===== src/rtl/display_scanner.sv =====
// Time-multiplexed seven-segment scan driver: per-frame input snapshot,
// common-anode digit enables, per-digit blank and blink.
module display_scanner #(
  parameter int DIGITS      = 8,
  parameter int SCAN_DIV    = 100000,
  parameter int BLINK_SCANS = 250
) (
  input  logic                  clk,
  input  logic                  rst,
  input  logic [5*DIGITS-1:0]   codes,
  input  logic [DIGITS-1:0]     blank,
  input  logic [DIGITS-1:0]     blink,
  output logic [DIGITS-1:0]     an,
  output logic [4:0]            code,
  output logic                  frame
);

  localparam int PW = (SCAN_DIV > 1) ? $clog2(SCAN_DIV) : 1;
  localparam int SW = (DIGITS > 1) ? $clog2(DIGITS) : 1;
  localparam int BW = (BLINK_SCANS > 1) ? $clog2(BLINK_SCANS) : 1;

  logic [PW-1:0]     pcnt_reg;
  logic [SW-1:0]     sel_reg;
  logic [BW-1:0]     bcnt_reg;
  logic              phase_reg;
  logic [4:0]        shadow_code_reg [DIGITS];
  logic [DIGITS-1:0] shadow_blank_reg;
  logic [DIGITS-1:0] shadow_blink_reg;
  logic [4:0]        code_in [DIGITS];
  logic [DIGITS-1:0] an_next;
  logic              tick;
  logic              wrap;
  logic              dark;

  genvar gi;
  generate
    for (gi = 0; gi < DIGITS; gi++) begin : g_split
      assign code_in[gi] = codes[5*gi +: 5];
    end
  endgenerate

  assign tick = (pcnt_reg == PW'(SCAN_DIV - 1));
  assign wrap = tick && (sel_reg == SW'(DIGITS - 1));

  always_ff @(posedge clk or posedge rst) begin
    if (rst) begin
      pcnt_reg <= '0;
      sel_reg  <= '0;
    end else begin
      pcnt_reg <= tick ? '0 : pcnt_reg + PW'(1);
      if (wrap)
        sel_reg <= '0;
      else if (tick)
        sel_reg <= sel_reg + SW'(1);
    end
  end

  // Inputs are only sampled on the frame wrap so a frame never shows torn digits.
  always_ff @(posedge clk or posedge rst) begin
    if (rst) begin
      for (int i = 0; i < DIGITS; i++)
        shadow_code_reg[i] <= '0;
      shadow_blank_reg <= '1;
      shadow_blink_reg <= '0;
    end else if (wrap) begin
      for (int i = 0; i < DIGITS; i++)
        shadow_code_reg[i] <= code_in[i];
      shadow_blank_reg <= blank;
      shadow_blink_reg <= blink;
    end
  end

  always_ff @(posedge clk or posedge rst) begin
    if (rst) begin
      bcnt_reg  <= '0;
      phase_reg <= 1'b0;
    end else if (wrap) begin
      if (bcnt_reg == BW'(BLINK_SCANS - 1)) begin
        bcnt_reg  <= '0;
        phase_reg <= ~phase_reg;
      end else begin
        bcnt_reg <= bcnt_reg + BW'(1);
      end
    end
  end

  // Blank wins over blink; blink only darkens digits during phase 1.
  assign dark = shadow_blank_reg[sel_reg] | (shadow_blink_reg[sel_reg] & phase_reg);

  always_comb begin
    an_next = '1;
    if (!dark)
      an_next[sel_reg] = 1'b0;
  end

  always_ff @(posedge clk or posedge rst) begin
    if (rst) begin
      an    <= '1;
      code  <= '0;
      frame <= 1'b0;
    end else begin
      an    <= an_next;
      code  <= shadow_code_reg[sel_reg];
      frame <= wrap;
    end
  end

endmodule


===== config.mk =====
export PLATFORM = asap7
export DESIGN_NAME = display_scanner
export DESIGN_NICKNAME = d
export VERILOG_FILES = /design/src/rtl/display_scanner.sv
export SDC_FILE = /design/constraint.sdc
export NUM_CORES = 1
export LEC_CHECK = 0
export ABC_AREA = 1
export BUFFER_PORTS_ARGS = -buffer_cell BUFx2_ASAP7_75t_R
export CAP_MARGIN = 5
export CORE_ASPECT_RATIO = 0.9
export CORE_MARGIN = 1.5
export CORE_UTILIZATION = 35
export CORNER = TC
export CTS_CLUSTER_SIZE = 28
export DETAILED_ROUTE_END_ITERATION = 10
export PLACE_DENSITY = 0.59
export SYNTH_ARGS = -nofsm -noshare
export SYNTH_HDL_FRONTEND = slang
export SYNTH_SLANG_ARGS = --single-unit

===== constraint.sdc =====
# times in ps, capacitances in fF
create_clock -name clk -period 570 [get_ports clk]
set_clock_uncertainty 20 [all_clocks]
set_input_delay 57 -clock clk [delete_from_list [all_inputs] [get_ports clk]]
set_output_delay 57 -clock clk [all_outputs]
set_load 0.5 [all_outputs]

===== asap7_excerpts/config.mk =====
# Excerpt of asap7/config.mk
# The design's config.mk overrides what is set with ?=.
export DONT_USE_CELLS          = *x1p*_ASAP7* *xp*_ASAP7*
export DONT_USE_CELLS          += SDF* ICG*
export IO_PLACER_H             ?= M4
export IO_PLACER_V             ?= M5
export MIN_ROUTING_LAYER       ?= M2
export MIN_CLK_ROUTING_LAYER   ?= M4
export MAX_ROUTING_LAYER       ?= M7

===== asap7_excerpts/tech.lef =====
# Excerpt of asap7/lef/asap7_tech_1x_201209.lef
LAYER M1
  TYPE ROUTING ;
  DIRECTION VERTICAL ;
  PITCH 0.036 ;
  WIDTH 0.018 ;
END M1
LAYER M2
  TYPE ROUTING ;
  DIRECTION HORIZONTAL ;
  WIDTH 0.018 ;
  PITCH 0.045 0.036 ;
END M2
LAYER M3
  TYPE ROUTING ;
  DIRECTION VERTICAL ;
  PITCH 0.036 ;
  WIDTH 0.018 ;
END M3
LAYER M4
  TYPE ROUTING ;
  DIRECTION HORIZONTAL ;
  PITCH 0.048 ;
  WIDTH 0.024 ;
END M4
LAYER M5
  TYPE ROUTING ;
  DIRECTION VERTICAL ;
  PITCH 0.048 ;
  WIDTH 0.024 ;
END M5
LAYER M6
  TYPE ROUTING ;
  DIRECTION HORIZONTAL ;
  PITCH 0.064 ;
  WIDTH 0.032 ;
END M6
LAYER M7
  TYPE ROUTING ;
  DIRECTION VERTICAL ;
  PITCH 0.064 ;
  WIDTH 0.032 ;
  TYPE ROUTING ;
  DIRECTION VERTICAL ;
END M7
# Excerpt of asap7/lef/asap7sc7p5t_28_R_1x_220121a.lef
SITE asap7sc7p5t
  CLASS CORE ;
  SIZE 0.054 BY 0.270 ;
END asap7sc7p5t

===== asap7_excerpts/setRC.tcl =====
# Excerpt of asap7/setRC.tcl
# kohm/um and fF/um, for estimates until the routed wires are extracted.
set_layer_rc -layer M2 -resistance 4.62311E-02 -capacitance 1.84542E-01
set_layer_rc -layer M3 -resistance 3.63251E-02 -capacitance 1.53955E-01
set_layer_rc -layer M4 -resistance 2.03083E-02 -capacitance 1.89434E-01
set_layer_rc -layer M5 -resistance 1.93005E-02 -capacitance 1.71593E-01
set_layer_rc -layer M6 -resistance 1.18619E-02 -capacitance 1.76146E-01
set_layer_rc -layer M7 -resistance 1.25311E-02 -capacitance 1.47030E-01
set_wire_rc -signal -resistance 3.23151E-02 -capacitance 1.73323E-01
set_wire_rc -clock -resistance 5.13971E-02 -capacitance 1.44549E-01

===== asap7_excerpts/cells.lib =====
/* An excerpt, not the whole library; the values are those that the flow read. Cells: for some kinds
   of gate, the type with the most instances after synthesis of the first run. Some cells of the
   worst setup path after layout of the first run are included. Delay tables are given for some arcs
   of that path. Of an arc's conditions, only those that set its delay on the path are kept. The
   other tables are samples, cut to their first index points. Units and nominal conditions, the same
   in each file, are given once. Everything else is left out. */
/* asap7/lib/NLDM/asap7sc7p5t_AO_RVT_TT_nldm_211120.lib.gz */
library (asap7sc7p5t_AO_RVT_TT_nldm_211120) {
  delay_model : table_lookup;
  capacitive_load_unit (1,ff);
  leakage_power_unit : "1pW";
  time_unit : "1ps";
  voltage_unit : "1V";
  nom_temperature : 25;
  nom_voltage : 0.7;
  operating_conditions (PVT_0P7V_25C) {
    process : 1;
    temperature : 25;
    voltage : 0.7;
  }
  lu_table_template (delay_template_7x7_x1) {
    variable_1 : input_net_transition;
    variable_2 : total_output_net_capacitance;
  }
  power_lut_template (power_template_7x7_x1) {
    variable_1 : input_transition_time;
    variable_2 : total_output_net_capacitance;
  }
  cell (AOI21x1_ASAP7_75t_R) {
    area : 0.11664;
    leakage_power () {
      value : 126.959;
    }
    pin (Y) {
      direction : output;
      function : "(!A1 * !B) + (!A2 * !B)";
      max_capacitance : 23.04;
      timing () {
        related_pin : "B";
        timing_sense : negative_unate;
        timing_type : combinational;
        when : "(A1 * !A2)";
        cell_rise (delay_template_7x7_x1) {
          index_1 ("5, 10, 20, 40, 80, 160, 320");
          index_2 ("0.36, 0.72, 1.44, 2.88, 5.76, 11.52, 23.04");
          values ( \
            "8.80199, 10.2761, 13.1697, 18.8431, 30.0584, 52.3643, 96.8933", \
            "10.3047, 11.7541, 14.7002, 20.4118, 31.6265, 53.9589, 98.4339", \
            "13.0771, 14.8806, 17.9231, 23.5692, 34.8207, 57.2122, 101.641", \
            "16.8376, 19.17, 23.2923, 30.0869, 41.5055, 63.7484, 108.211", \
            "21.7051, 24.8988, 30.3837, 39.5375, 54.1464, 77.5279, 121.396", \
            "28.1571, 32.4026, 39.7459, 52.1511, 71.3536, 102.296, 149.052", \
            "36.7224, 42.3474, 52.0501, 68.4358, 94.4841, 135.466, 197.9" \
          );
        }
      }
      internal_power () {
        related_pin : "B";
        when : "(!A1 * !A2)";
        rise_power (power_template_7x7_x1) {
          index_1 ("5, 10, 20");
          index_2 ("0.36, 0.72");
          values ( \
            "0.253657, 0.257604", \
            "0.247912, 0.252821", \
            "0.24765, 0.247589" \
          );
        }
      }
    }
    pin (A1) {
      direction : input;
      capacitance : 1.11252;
    }
    pin (A2) {
      direction : input;
      capacitance : 0.963289;
    }
    pin (B) {
      direction : input;
      capacitance : 1.13437;
    }
  }
}
/* asap7/lib/NLDM/asap7sc7p5t_INVBUF_RVT_TT_nldm_220122.lib.gz */
library (asap7sc7p5t_INVBUF_RVT_TT_nldm_211120) {
  cell (INVx1_ASAP7_75t_R) {
    area : 0.04374;
    leakage_power () {
      value : 51.1588;
    }
    pin (Y) {
      direction : output;
      function : "!A";
      max_capacitance : 46.08;
    }
    pin (A) {
      direction : input;
      capacitance : 0.619928;
    }
  }
}
/* asap7/lib/NLDM/asap7sc7p5t_SEQ_RVT_TT_nldm_220123.lib */
library (asap7sc7p5t_SEQ_RVT_TT_nldm_220123) {
  lu_table_template (delay_template_7x7) {
    variable_1 : input_net_transition;
    variable_2 : total_output_net_capacitance;
  }
  power_lut_template (passive_power_template_7x1) {
    variable_1 : input_transition_time;
  }
  cell (DFFASRHQNx1_ASAP7_75t_R) {
    area : 0.37908;
    leakage_power () {
      value : 288.555;
    }
    pin (QN) {
      direction : output;
      function : "IQN";
      max_capacitance : 46.08;
      timing () {
        related_pin : "CLK";
        timing_sense : non_unate;
        timing_type : rising_edge;
        cell_rise (delay_template_7x7) {
          index_1 ("5, 10, 20, 40, 80, 160, 320");
          index_2 ("0.72, 1.44, 2.88, 5.76, 11.52, 23.04, 46.08");
          values ( \
            "51.286, 56.4726, 65.0016, 79.1087, 103.387, 149.391, 240.437", \
            "53.0107, 58.1956, 66.7304, 80.8384, 105.117, 151.12, 242.151", \
            "56.3661, 61.5683, 70.0939, 84.197, 108.496, 154.343, 245.679", \
            "61.9452, 67.1315, 75.668, 89.7751, 114.05, 160.054, 251.087", \
            "69.8395, 75.034, 83.5705, 97.6775, 121.97, 167.944, 259.157", \
            "80.5917, 85.7686, 94.3048, 108.414, 132.658, 178.637, 269.669", \
            "94.6007, 99.7828, 108.309, 122.414, 146.703, 192.672, 283.54" \
          );
        }
      }
    }
    pin (CLK) {
      direction : input;
      capacitance : 0.462899;
      internal_power () {
        when : "(!D * !RESETN * !SETN * !QN)";
        rise_power (passive_power_template_7x1) {
          index_1 ("5, 10, 20");
          values ( \
            "0.267014, 0.264108, 0.259228" \
          );
        }
      }
    }
    pin (D) {
      direction : input;
      capacitance : 0.561679;
    }
    pin (RESETN) {
      direction : input;
      capacitance : 0.73979;
    }
    pin (SETN) {
      direction : input;
      capacitance : 1.07945;
    }
    ff (IQN,IQNN) {
      clear : "!SETN";
      clocked_on : "CLK";
      next_state : "!D";
      preset : "!RESETN";
    }
  }
}
/* asap7/lib/NLDM/asap7sc7p5t_SIMPLE_RVT_TT_nldm_211120.lib.gz */
library (asap7sc7p5t_SIMPLE_RVT_TT_nldm_211120) {
  lu_table_template (delay_template_7x7_x1) {
    variable_1 : input_net_transition;
    variable_2 : total_output_net_capacitance;
  }
  cell (NAND3x2_ASAP7_75t_R) {
    area : 0.2916;
    pin (Y) {
      direction : output;
      function : "(!A) + (!B) + (!C)";
      max_capacitance : 92.16;
      timing () {
        related_pin : "B";
        timing_sense : negative_unate;
        timing_type : combinational;
        cell_rise (delay_template_7x7_x1) {
          index_1 ("5, 10, 20, 40, 80, 160, 320");
          index_2 ("1.44, 2.88, 5.76, 11.52, 23.04, 46.08, 92.16");
          values ( \
            "12.5566, 15.6118, 21.5359, 33.1688, 56.2466, 102.274, 194.247", \
            "14.2226, 17.2823, 23.2594, 34.9479, 57.9799, 104.003, 195.996", \
            "17.7702, 20.8976, 26.8154, 38.4774, 61.6238, 107.719, 199.506", \
            "23.8288, 27.7696, 34.2778, 45.954, 69.0456, 115.086, 206.636", \
            "32.7911, 37.8482, 46.7584, 60.8962, 84.2731, 129.578, 221.84", \
            "45.7105, 52.463, 64.6676, 83.5787, 113.244, 160.205, 251.754", \
            "65.3356, 74.6282, 90.7735, 115.779, 157.229, 218.026, 312.83" \
          );
        }
      }
    }
    pin (A) {
      direction : input;
      capacitance : 2.64384;
    }
    pin (B) {
      direction : input;
      capacitance : 2.58437;
    }
    pin (C) {
      direction : input;
      capacitance : 2.38467;
    }
  }
  cell (NOR2x1_ASAP7_75t_R) {
    area : 0.08748;
    leakage_power () {
      value : 82.0628;
    }
    pin (Y) {
      direction : output;
      function : "(!A * !B)";
      max_capacitance : 46.08;
    }
    pin (A) {
      direction : input;
      capacitance : 1.00136;
    }
    pin (B) {
      direction : input;
      capacitance : 1.01718;
    }
  }
}

---- Use of the excerpt's cells after synthesis of the first run ----
instances and area
  library cell                   number  area (sq um)
  DFFASRHQNx1                    99      37.529
  NOR2x1                         85      7.436
  AOI21x1                        80      9.331
  INVx1                          71      3.106
  NAND3x2                        1       0.292
  types not in the excerpt (26)  179     20.543
  total                          515     78.236

---- Slew, load and delay along the final worst setup path of the first run ----
Loads are pin plus wire capacitance. Wire resistance can move a delay away from a plain table lookup.
start of the path
  kind .................................... reg-to-reg
  clock arrival at the launching flip-flop .. 66.8 ps
arc by arc
  library cell  timing arc  edge in and out  wire delay to the input (ps)  input transition (ps)  output load (fF)  arc delay (ps)
  DFFASRHQNx1   CLK->QN     rise->rise       0.0                           31.3                   7.62              94.7
  NOR2x2        B->Y        rise->fall       0.7                           81.6                   15.92             56.4
  NAND2x2       B->Y        fall->rise       2.3                           73.6                   8.41              45.5
  INVx4         A->Y        rise->fall       0.6                           56.4                   6.00              19.9
  NAND3x2       B->Y        fall->rise       0.3                           23.1                   2.54              21.2
  BUFx6f        A->Y        rise->rise       0.1                           27.7                   66.09             57.0
  NOR2x1        B->Y        rise->fall       17.5                          124.2                  1.21              28.6
  AOI21x1       B->Y        fall->rise       0.1                           31.5                   0.61              16.7
at the end point
  arrival time ............................ 428.5 ps
  data required time ...................... 596.4 ps
  slack ................................... 167.9 ps

==> impl_results.md, run 1 <==
- Status: complete, no violations
- Nets: 822
- Simple-gate share of the synthesized area: 20.82%
- Fillers: 1107
- Syn avg cell area: 0.1519 µm²
- Crit Path Category: reg2reg
- First-pass GRT wire length: 2448 µm
- DP Wirelength: 1094 µm
- RSZ-0062 raised after global routing: false
- Req. time, crit path: 596 ps
- LEAKAGE: 64.93 nW
- Ys async rst share: 100.0%
- Post-route DRC: 0
- Relative slew slack: 50.22%
- M4 routed WL: 87 µm
- Drt pass-1 iters: 4
- # Post-CTS Setup Buffers: 0
- Fmax: 2487 MHz
- Total CTS buffers: 9
- CP Launch Type: flip-flop
- Area grow syn2layout: 23.05%
- PwrDens: 3184 nW/µm²
- # IOs: 72
- Die Ht: 17.18 µm
- M2 wire length: 594 µm
- H-tree depth: 3
- Fin. max-slew vios: 0
- Wire length on M3: 773 µm
- Die area: 322.3 µm²
- CP Max Fanout: 60
- Util after Layout: 43.64%
- Initial Utilization: 35.46%
- Largest net degree at the start of global routing: 61
- FP Rows: 52
- Crit share post-route: 70.54%
- Critical Path Sink Type: flip-flop
- Yosys warns: 1
- Root Buffer: BUFx4
- XOR/XNOR Fraction of Synth Area: 3.299%
- Worst Path Arrival: 429 ps
- Overall power: 306.5 µW
- Yosys cell types: 31
- Cell Area, Synth: 78.24 µm²
- Hold crit path type: in2reg
- Top sig layer: M5
- Post-synthesis register bit count: 99
- Share of layout cells above drive strength 1: 28.61%
- Reg area: 37.53 µm²
- Worst-skew pair later-pin latency: 68 ps
- CTS tree: done
- Max FFs per register: 40
- Worst-margin pin slew: 159.3 ps
- Placer Congestion: 0.5336
- Vias per cell: 6.099
- Setup_tns: 0 ps
- Vias in the first global route: 5075
- # clock sinks: 99
- Overflow after GRT: 0
- Complex-gate fraction of the synthesized area: 20.09%
- CTS Buffer Depth: 2
- VDD IR-drop max: 0.001619 V
- Clk slew on worst S/H paths: 31 ps
- IO Port Bufs: 71
- Die W: 18.76 µm
- Synthesized-area fraction occupied by adder cells: 0%
- Max-cap viol count: 0
- Main synth FF type: DFFASRHQNx1
- DRT Wirelength: 1517 µm
- Largest family of logic cells by synthesized area: simple AND/OR/NAND/NOR gates
- Mapped Cells: 515
- Gr usage total: 5.784%
- Hold Vio Cnt, Final: 0
- Seq/Total Area, Yosys: 47.97%
- Multi-input gate area: 34.58 µm²
- 1st-iter DRT viols: 134
- Floorplan Core Area: 220.6 µm²
- Wirelength per Cell: 1.738 µm
- Final ANT Viol Nets: 0
- DR vias: 5324
- Antenna diodes: 0
- Final Setup Violations: 0
- Fin crit period: 402.1 ps
cells by family after synthesis:
kind of cell / Yosys count
AOI/OAI and AO/OA: 136
buffers and inverters: 94
and+or+nand+nor: 169
DFF: 99
xor gates and xnor gates: 16
other: 1
critical path, cell delays in order (launching register included):
cell	delay [ps]
DFFASRHQNx1	95
NOR2x2	56
NAND2x2	45
INVx4	20
NAND3x2	21
BUFx6f	57
NOR2x1	29
AOI21x1	17
synth_stat cells (3+ instances only):
| cell type | instances | area [µm²] |
|---|---|---|
| AND2x2 | 11 | 0.9623 |
| AND3x1 | 15 | 1.312 |
| AND4x1 | 7 | 0.7144 |
| AO21x1 | 17 | 1.487 |
| AO221x1 | 8 | 1.166 |
| AOI21x1 | 80 | 9.331 |
| BUFx12f | 4 | 1.050 |
| BUFx2 | 6 | 0.4374 |
| BUFx3 | 3 | 0.2624 |
| BUFx6f | 7 | 1.021 |
| DFFASRHQNx1 | 99 | 37.53 |
| INVx1 | 71 | 3.106 |
| NAND2x1 | 28 | 2.449 |
| NAND3x1 | 9 | 1.443 |
| NOR2x1 | 85 | 7.436 |
| NOR3x1 | 5 | 0.8019 |
| OA21x2 | 6 | 0.6124 |
| OA22x2 | 4 | 0.5832 |
| OAI21x1 | 17 | 1.983 |
| OR3x1 | 5 | 0.4374 |
| XOR2x2 | 13 | 2.085 |
layout by cell type, fill, tap and decap left out, types with 2 or more instances in the layout:
master       instances
BUFx6f               3
AOI22x1              2
OA21x2               6
OR3x1                5
BUFx2              156
INVx1               70
AO22x1               2
DFFASRHQNx1         99
NAND2x1             28
INVx4                2
NAND2x2              2
AND4x1               7
NOR2x1              85
AOI21x1             80
INVx3                3
XOR2x2              13
AND2x2              11
BUFx3                3
XNOR2x2              2
INVx2                2
TIEHIx1             99
NAND3x1              9
AND3x1              15
AO21x1              17
OA22x2               4
AO221x1              8
BUFx4                9
INVx6                2
OAI21x1             17
NOR3x1               5
routing by layer:
layer / up-vias / GRT usage, %
M2: 3022 / 13.14
M6: 0 / 0
M7: - / 0
M5: 0 / 1.991
M3: 191 / 11.67
M1: 2058 / -
M4: 53 / 1.430
final timing paths:
path / start / endpoint / slack, ps / cells after the start
worst min-delay path: codes[15] / shadow_code_reg[20] / 3 / 4
worst max register to register: sel_reg[1] / shadow_code_reg[9] / 168 / 7
worst max-delay path: sel_reg[1] / shadow_code_reg[9] / 168 / 7
min in group asynchronous: rst / code[2] / 19 / 4
worst min register to register: pcnt_reg[0] / pcnt_reg[0] / 33 / 0
max in group asynchronous: rst / shadow_blank_reg[7] / 386 / 5
power breakdown:
group          total, mW  switching, mW  leakage [nW]  internal [mW]
Combinational     0.0377         0.0190          46.1         0.0187
Sequential         0.160        0.00537          17.1          0.154
Clock              0.109         0.0722          1.77         0.0369
what timing repair did:
item | in CTS | in global routing
setup endpoints to repair | 0 | 0
endpoints found under the hold margin | 69 | 17
hold buffers | 66 | 17
gates resized for setup | 0 | 0
layout make-up:
cell class,count,area share (%)
Clock buffer,11,1.106
Clock inverter,5,0.4846
Inverter,74,3.468
Multi-Input combinational cell,321,35.92
Sequential cell,99,38.98
Tap cell,104,3.150
Tie cell,99,4.498
Timing Repair Buffer,160,12.39
metrics by stage:
step	std cells	area [µm²]	hold WS, ps	setup slack, ps
after floorplan	613	82.52	30.94	89.57
after global placement	774	88.69	32.41	179.3
after detailed placement	774	88.69	32.66	173.7
after CTS	856	95.03	0.1449	171.1
after global routing	873	96.27	0.3003	146.8
final	873	96.27	3.437	167.9
Power figures use the tool's default switching activity.
==> inputs of run 2 (changes only) <==
PLACE_DENSITY = 0.61   (was 0.59)
clock period = 350 ps   (was 570 ps; I/O delays follow)
==> run 2 against run 1 <==
Against the previous run: sequential power is 62% higher; global-route usage is 0.42 points higher; clock-buffer cell count is 1 higher; largest cell class unchanged; power is 74% higher; flip-flop and latch count stayed put.
==> impl_results.md, run 2 (synthesis results as in run 1) <==
- # clock sinks: 99 (unchanged)
- Root Buffer: BUFx4
- Fmax: 2890 MHz (+16%)
- Final ANT Viol Nets: 0 (unchanged)
- FP Rows: 52 (unchanged)
- Commonest non-fill, non-tap cell in the layout: BUFx2
- DP Wirelength: 1156 µm (+5.6%)
- Worst Path Arrival: 377 ps (-51 ps)
- CTS tree: done
- LEAKAGE: 76.31 nW (+18%)
- Wire length on M3: 818 µm (+5.8%)
- CTS Buffer Depth: 2 (unchanged)
- Fin crit period: 346.0 ps (-56.04 ps)
- Req. time, crit path: 381 ps (-215 ps)
- # IOs: 72 (unchanged)
- H-tree depth: 3 (unchanged)
- Clk slew on worst S/H paths: 31 ps (about the same)
- Die Ht: 17.18 µm (unchanged)
- Vias per cell: 5.915 (-3.0%)
- Max FFs per register: 40 (unchanged)
- Initial Utilization: 35.46% (unchanged)
- DR vias: 5785 (+8.7%)
- M4 routed WL: 115 µm (+32%)
- Nets: 927 (+13%)
- VDD IR-drop max: 0.002771 V (+71%)
- Util after Layout: 47.44% (+3.8 points)
- Hold slack final: 2.013 ps (-1.424 ps)
- Placer Congestion: 0.5420 (+1.6%)
- Gr usage total: 6.205% (+0.42 points)
- Crit Path Category: reg2reg
- Overflow after GRT: 0 (unchanged)
- Fin. max-slew vios: 0 (unchanged)
- Wirelength per Cell: 1.650 µm (-5.0%)
- Hold crit path type: in2reg
- Worst-skew pair later-pin latency: 67 ps (about the same)
- Vias in the first global route: 5615 (+11%)
- Cell count after placement: 788 (+1.8%)
- Hold Vio Cnt, Final: 0 (unchanged)
- CP Max Fanout: 52 (-13%)
- IO Port Bufs: 71 (unchanged)
- Critical Path Sink Type: flip-flop
- Die area: 322.3 µm² (unchanged)
- Share of layout cells above drive strength 1: 37.41% (+8.8 points)
- Setup ws final: 3.962 ps (-164.0 ps)
- Antenna diodes: 0 (unchanged)
- CP Launch Type: flip-flop
- FF-to-FF setup slack: 4 ps (-164 ps)
- Status: complete, no violations
- Post-route DRC: 0 (unchanged)
- Drt pass-1 iters: 3 (-1)
- Slowest cell on crit path: DFFASRHQNx1
- Final Setup Violations: 0 (unchanged)
- Max-cap viol count: 0 (unchanged)
- First-pass GRT wire length: 2632 µm (+7.5%)
- Worst-margin pin slew: 101.1 ps (-58.20 ps)
- Setup_tns: 0 ps (unchanged)
- Total CTS buffers: 9 (unchanged)
- Max stage delay on crit path: 82 ps (-12 ps)
- Dpl ws: 18.65 ps (-155.1 ps)
- DRT Wirelength: 1614 µm (+6.4%)
- M2 wire length: 624 µm (+5.1%)
- Die W: 18.76 µm (unchanged)
- Overall power: 532.3 µW (+74%)
- Crit share post-route: 98.87% (+28 points)
- Most frequent cells in the layout: BUFx2 (243), DFFASRHQNx1 (99), TIEHIx1 (99)
- PwrDens: 5085 nW/µm² (+60%)
- CP Cell Sequence: NAND3x1 > NOR3x1 > NAND3x2 > BUFx10 > NOR2x1 > AOI21x1 > BUFx2
- Area grow syn2layout: 33.79%
- Placed instance area: 90.09 µm² (+1.6%)
- RSZ-0062 raised after global routing: false
- Fin cells: 978 (+12%)
- Floorplan Core Area: 220.6 µm² (unchanged)
- 1st-iter DRT viols: 109 (-19%)
- Cell area after layout: 104.7 µm² (+8.7%)
- Relative slew slack: 68.41% (+18 points)
- Largest net degree at the start of global routing: 53 (-13%)
[run 2: cell count changes in the layout (fill, tap and decap cells not counted), sizes merged]
cell  change
INV       -1
BUF     +106
[run 2: path summary, 6_finish.rpt]
check                                   from                   to  cells past startpoint
worst max-delay path            pcnt_reg[14]  shadow_code_reg[17]                      7
worst min-delay path               codes[25]  shadow_code_reg[10]                      5
worst max register to register  pcnt_reg[14]  shadow_code_reg[17]                      7
min in group asynchronous                rst              code[0]                      5
max in group asynchronous                rst  shadow_code_reg[35]                      6
worst min register to register   pcnt_reg[0]          pcnt_reg[0]                      0
[run 2: routing by layer]
layer	share of wire [%]	vias to the layer above	GRT usage, %
M1	-	2268	-
M2	39	3222	14.16
M3	51	238	12.53
M4	7.1	57	2.028
M5	3.3	0	1.536
M6	0	0	0
M7	0	-	0
[run 2: layout make-up]
| class | instances | area [µm²] |
|---|---|---|
| tie | 99 | 4.330 |
| inverter | 74 | 3.353 |
| sequential | 99 | 37.53 |
| tap | 104 | 3.033 |
| timing repair buffer | 265 | 20.00 |
| clock inverter | 4 | 0.3791 |
| fill | 1126 | 116.0 |
| clock buffer | 12 | 1.400 |
| multi-input combinational | 321 | 34.64 |
[run 2: power breakdown]
part	internal [mW]	total, mW	switching (mW)
combinational	0.0412	0.0761	0.0349
clock	0.0796	0.196	0.116
sequential	0.251	0.260	0.00878
total	0.372	0.532	0.160
[run 2: repair_timing]
action	in CTS	in global routing
resized for setup	0	2
setup buffers	0	3
hold buffers	162	9
hold endpoints to repair	83	9
endpoints found under the setup margin	0	25
[run 2: critical path: cells and delay by family (launching register included)]
family / cells / cell delay [ps]
buffers and inverters: 2 / 63
AO/OA/AOI/OAI: 1 / 18
flip-flops: 1 / 82
AND/OR/NAND/NOR: 4 / 121
==> inputs of run 3 (changes only) <==
REMOVE_ABC_BUFFERS = 1   (was unset)
==> run 3 against run 2 <==
Against the previous run: register-to-register slack gained 5 ps; critical path depth rose by 1; power shrank 4.6%; critical endpoint is now shadow_code_reg[14].
==> impl_results.md, run 3 (synthesis results as in run 1) <==
- CP Launch Type: flip-flop
- Commonest non-fill, non-tap cell in the layout: BUFx2
- Fin. max-slew vios: 0 (unchanged)
- RSZ-0062 raised after global routing: false
- DP Wirelength: 1152 µm (-0.34%)
- Most frequent cells in the layout: BUFx2 (246), DFFASRHQNx1 (99), TIEHIx1 (99)
- Net Sw Frac: 29.84% (-0.19 points)
- Status: complete, no violations
- Antenna diodes: 0 (unchanged)
- Vias per cell: 5.894 (-0.35%)
- DR vias: 5800 (+0.26%)
- Post-route DRC: 0 (unchanged)
- Critical Path Sink Type: flip-flop
- Total CTS buffers: 9 (unchanged)
- Overflow after GRT: 0 (unchanged)
- Fillers: 1137 (+0.98%)
- 1st-iter DRT viols: 130 (+19%)
- Post-CTS Resized: 0 (unchanged)
- First-pass GRT wire length: 2681 µm (+1.9%)
- P_sw: 151.6 µW (-5.2%)
- Nets: 933 (+0.65%)
- Cell count after placement: 792 (+0.51%)
- FP Rows: 52 (unchanged)
- Largest net degree at the start of global routing: 41 (-23%)
- Reg2Reg Depth: 8 (+1)
- Worst-margin pin slew: 108.1 ps (+7.020 ps)
- # clock sinks: 99 (unchanged)
- Final ANT Viol Nets: 0 (unchanged)
- Relative slew slack: 66.22% (-2.2 points)
- VDD IR-drop max: 0.001891 V (-32%)
- Fmax: 2930 MHz (+1.4%)
- Pint: 356.2 µW (-4.3%)
- IO Port Bufs: 71 (unchanged)
- Placer Congestion: 0.5293 (-2.3%)
- Comb pwr share: 13.5% (-0.8 points)
- Die W: 18.76 µm (unchanged)
- # IOs: 72 (unchanged)
- Fin cells: 984 (+0.61%)
- Vias in the first global route: 5776 (+2.9%)
- LEAKAGE: 81.50 nW (+6.8%)
- Wirelength per Cell: 1.636 µm (-0.86%)
- Floorplan Core Area: 220.6 µm² (unchanged)
- Die Ht: 17.18 µm (unchanged)
- DRT Wirelength: 1610 µm (-0.25%)
- Die area: 322.3 µm² (unchanged)
- Fin crit period: 341.3 ps (-4.761 ps)
- Root Buffer: BUFx4
- CTS Buffer Depth: 2 (unchanged)
- Worst Path Arrival: 370 ps (-7 ps)
- H-tree depth: 3 (unchanged)
- Gr usage total: 6.306% (+0.10 points)
- Area grow syn2layout: 34.78%
- CTS tree: done
- Hold Vio Cnt, Final: 0 (unchanged)
- Crit share post-route: 97.51% (-1.4 points)
- Max FFs per register: 40 (unchanged)
- Sequential power share: 51.3% (+2.4 points)
- Worst-skew pair later-pin latency: 69 ps (+2 ps)
- Crit Path Category: reg2reg
- Drt pass-1 iters: 2 (-1)
- Final Setup Violations: 0 (unchanged)
- Hold crit path type: in2async
- CP Max Fanout: 40 (-23%)
- Max-cap viol count: 0 (unchanged)
- Initial Utilization: 35.46% (unchanged)
- PwrDens: 4817 nW/µm² (-5.3%)
- Clock Power Share: 35.2% (-1.6 points)
- Overall power: 507.9 µW (-4.6%)
- Clk slew on worst S/H paths: 29 ps (-2 ps)
- Share of layout cells above drive strength 1: 37.61% (+0.20 points)
- Req. time, crit path: 379 ps (-2 ps)
-- run 3: changes by cell type in the layout (fill, tap and decap cells not counted), sizes merged --
cell / delta
INV: -1
BUF: +7
-- run 3: layer usage --
| metal | GRT usage [%] | vias up | wire length, µm | part of all wire [%] |
|---|---|---|---|---|
| M1 | - | 2281 | - | - |
| M2 | 14.24 | 3207 | 627 | 39 |
| M3 | 12.73 | 254 | 805 | 50 |
| M4 | 1.992 | 58 | 113 | 7.0 |
| M5 | 1.794 | 0 | 62 | 3.9 |
| M6 | 0 | 0 | 0 | 0 |
| M7 | 0 | - | 0 | 0 |
-- run 3: layout make-up --
type	count	area [µm²]	share of cell area, %
Tap cell	104	3.033	2.876
Sequential cell	99	37.53	35.59
Inverter	74	3.339	3.166
Multi-Input combinational cell	321	34.58	32.80
Clock inverter	3	0.2770	0.2627
Tie cell	99	4.330	4.107
Clock buffer	13	1.312	1.244
Timing Repair Buffer	271	21.04	19.95
-- run 3: timing repair --
action / 4_1_cts / 5_1_grt
endpoints found under the setup margin: 0 / 26
hold endpoints to repair: 75 / 3
hold buffers: 163 / 9
setup buffers: 0 / 4
-- run 3: path summary, 6_finish.rpt --
| path | from | endpoint | slack [ps] |
|---|---|---|---|
| min in group clk | codes[19] | shadow_code_reg[24] | 10 |
| setup / recovery | pcnt_reg[0] | shadow_code_reg[14] | 9 |
| hold / removal | rst | shadow_blank_reg[4] | 8 |
| setup reg to reg | pcnt_reg[0] | shadow_code_reg[14] | 9 |
| hold reg to reg | shadow_blank_reg[2] | shadow_blank_reg[2] | 35 |
| max in group asynchronous | rst | shadow_blink_reg[1] | 221 |
-- run 3: critical path, stage by stage (launching register included) --
cell,delay (ps)
DFFASRHQNx1,70
NOR2x1,31
NAND2x2,29
NOR3x1,24
NAND3x2,40
BUFx24,44
NOR2x1,17
BUFx2,22
AOI21x1,12
-- run 3: per-stage QoR --
step           cell area, µm²  hold slack (ps)  setup TNS [ps]  setup slack (ps)  utilization [%]
4_1_cts                 104.4           -35.81               0             14.63            47.34
3_3_place_gp            90.96            32.26               0             35.33            41.23
2_1_floorplan           79.75            20.87          -19933            -284.4                -
3_5_place_dp            90.96            33.77               0             27.66            41.23
5_1_grt                 105.4            5.005               0             1.341            47.79
6_report                105.4            7.769               0             8.722            47.79
-- run 3: power groups by stage --
stage          clock [mW]  combinational [mW]  sequential, mW
6_report            0.179              0.0686           0.260
4_1_cts             0.184              0.0668           0.260
3_5_place_dp            0              0.0462           0.268
3_3_place_gp            0              0.0456           0.268
2_1_floorplan           0              0.0276           0.267
5_1_grt             0.193              0.0730           0.261
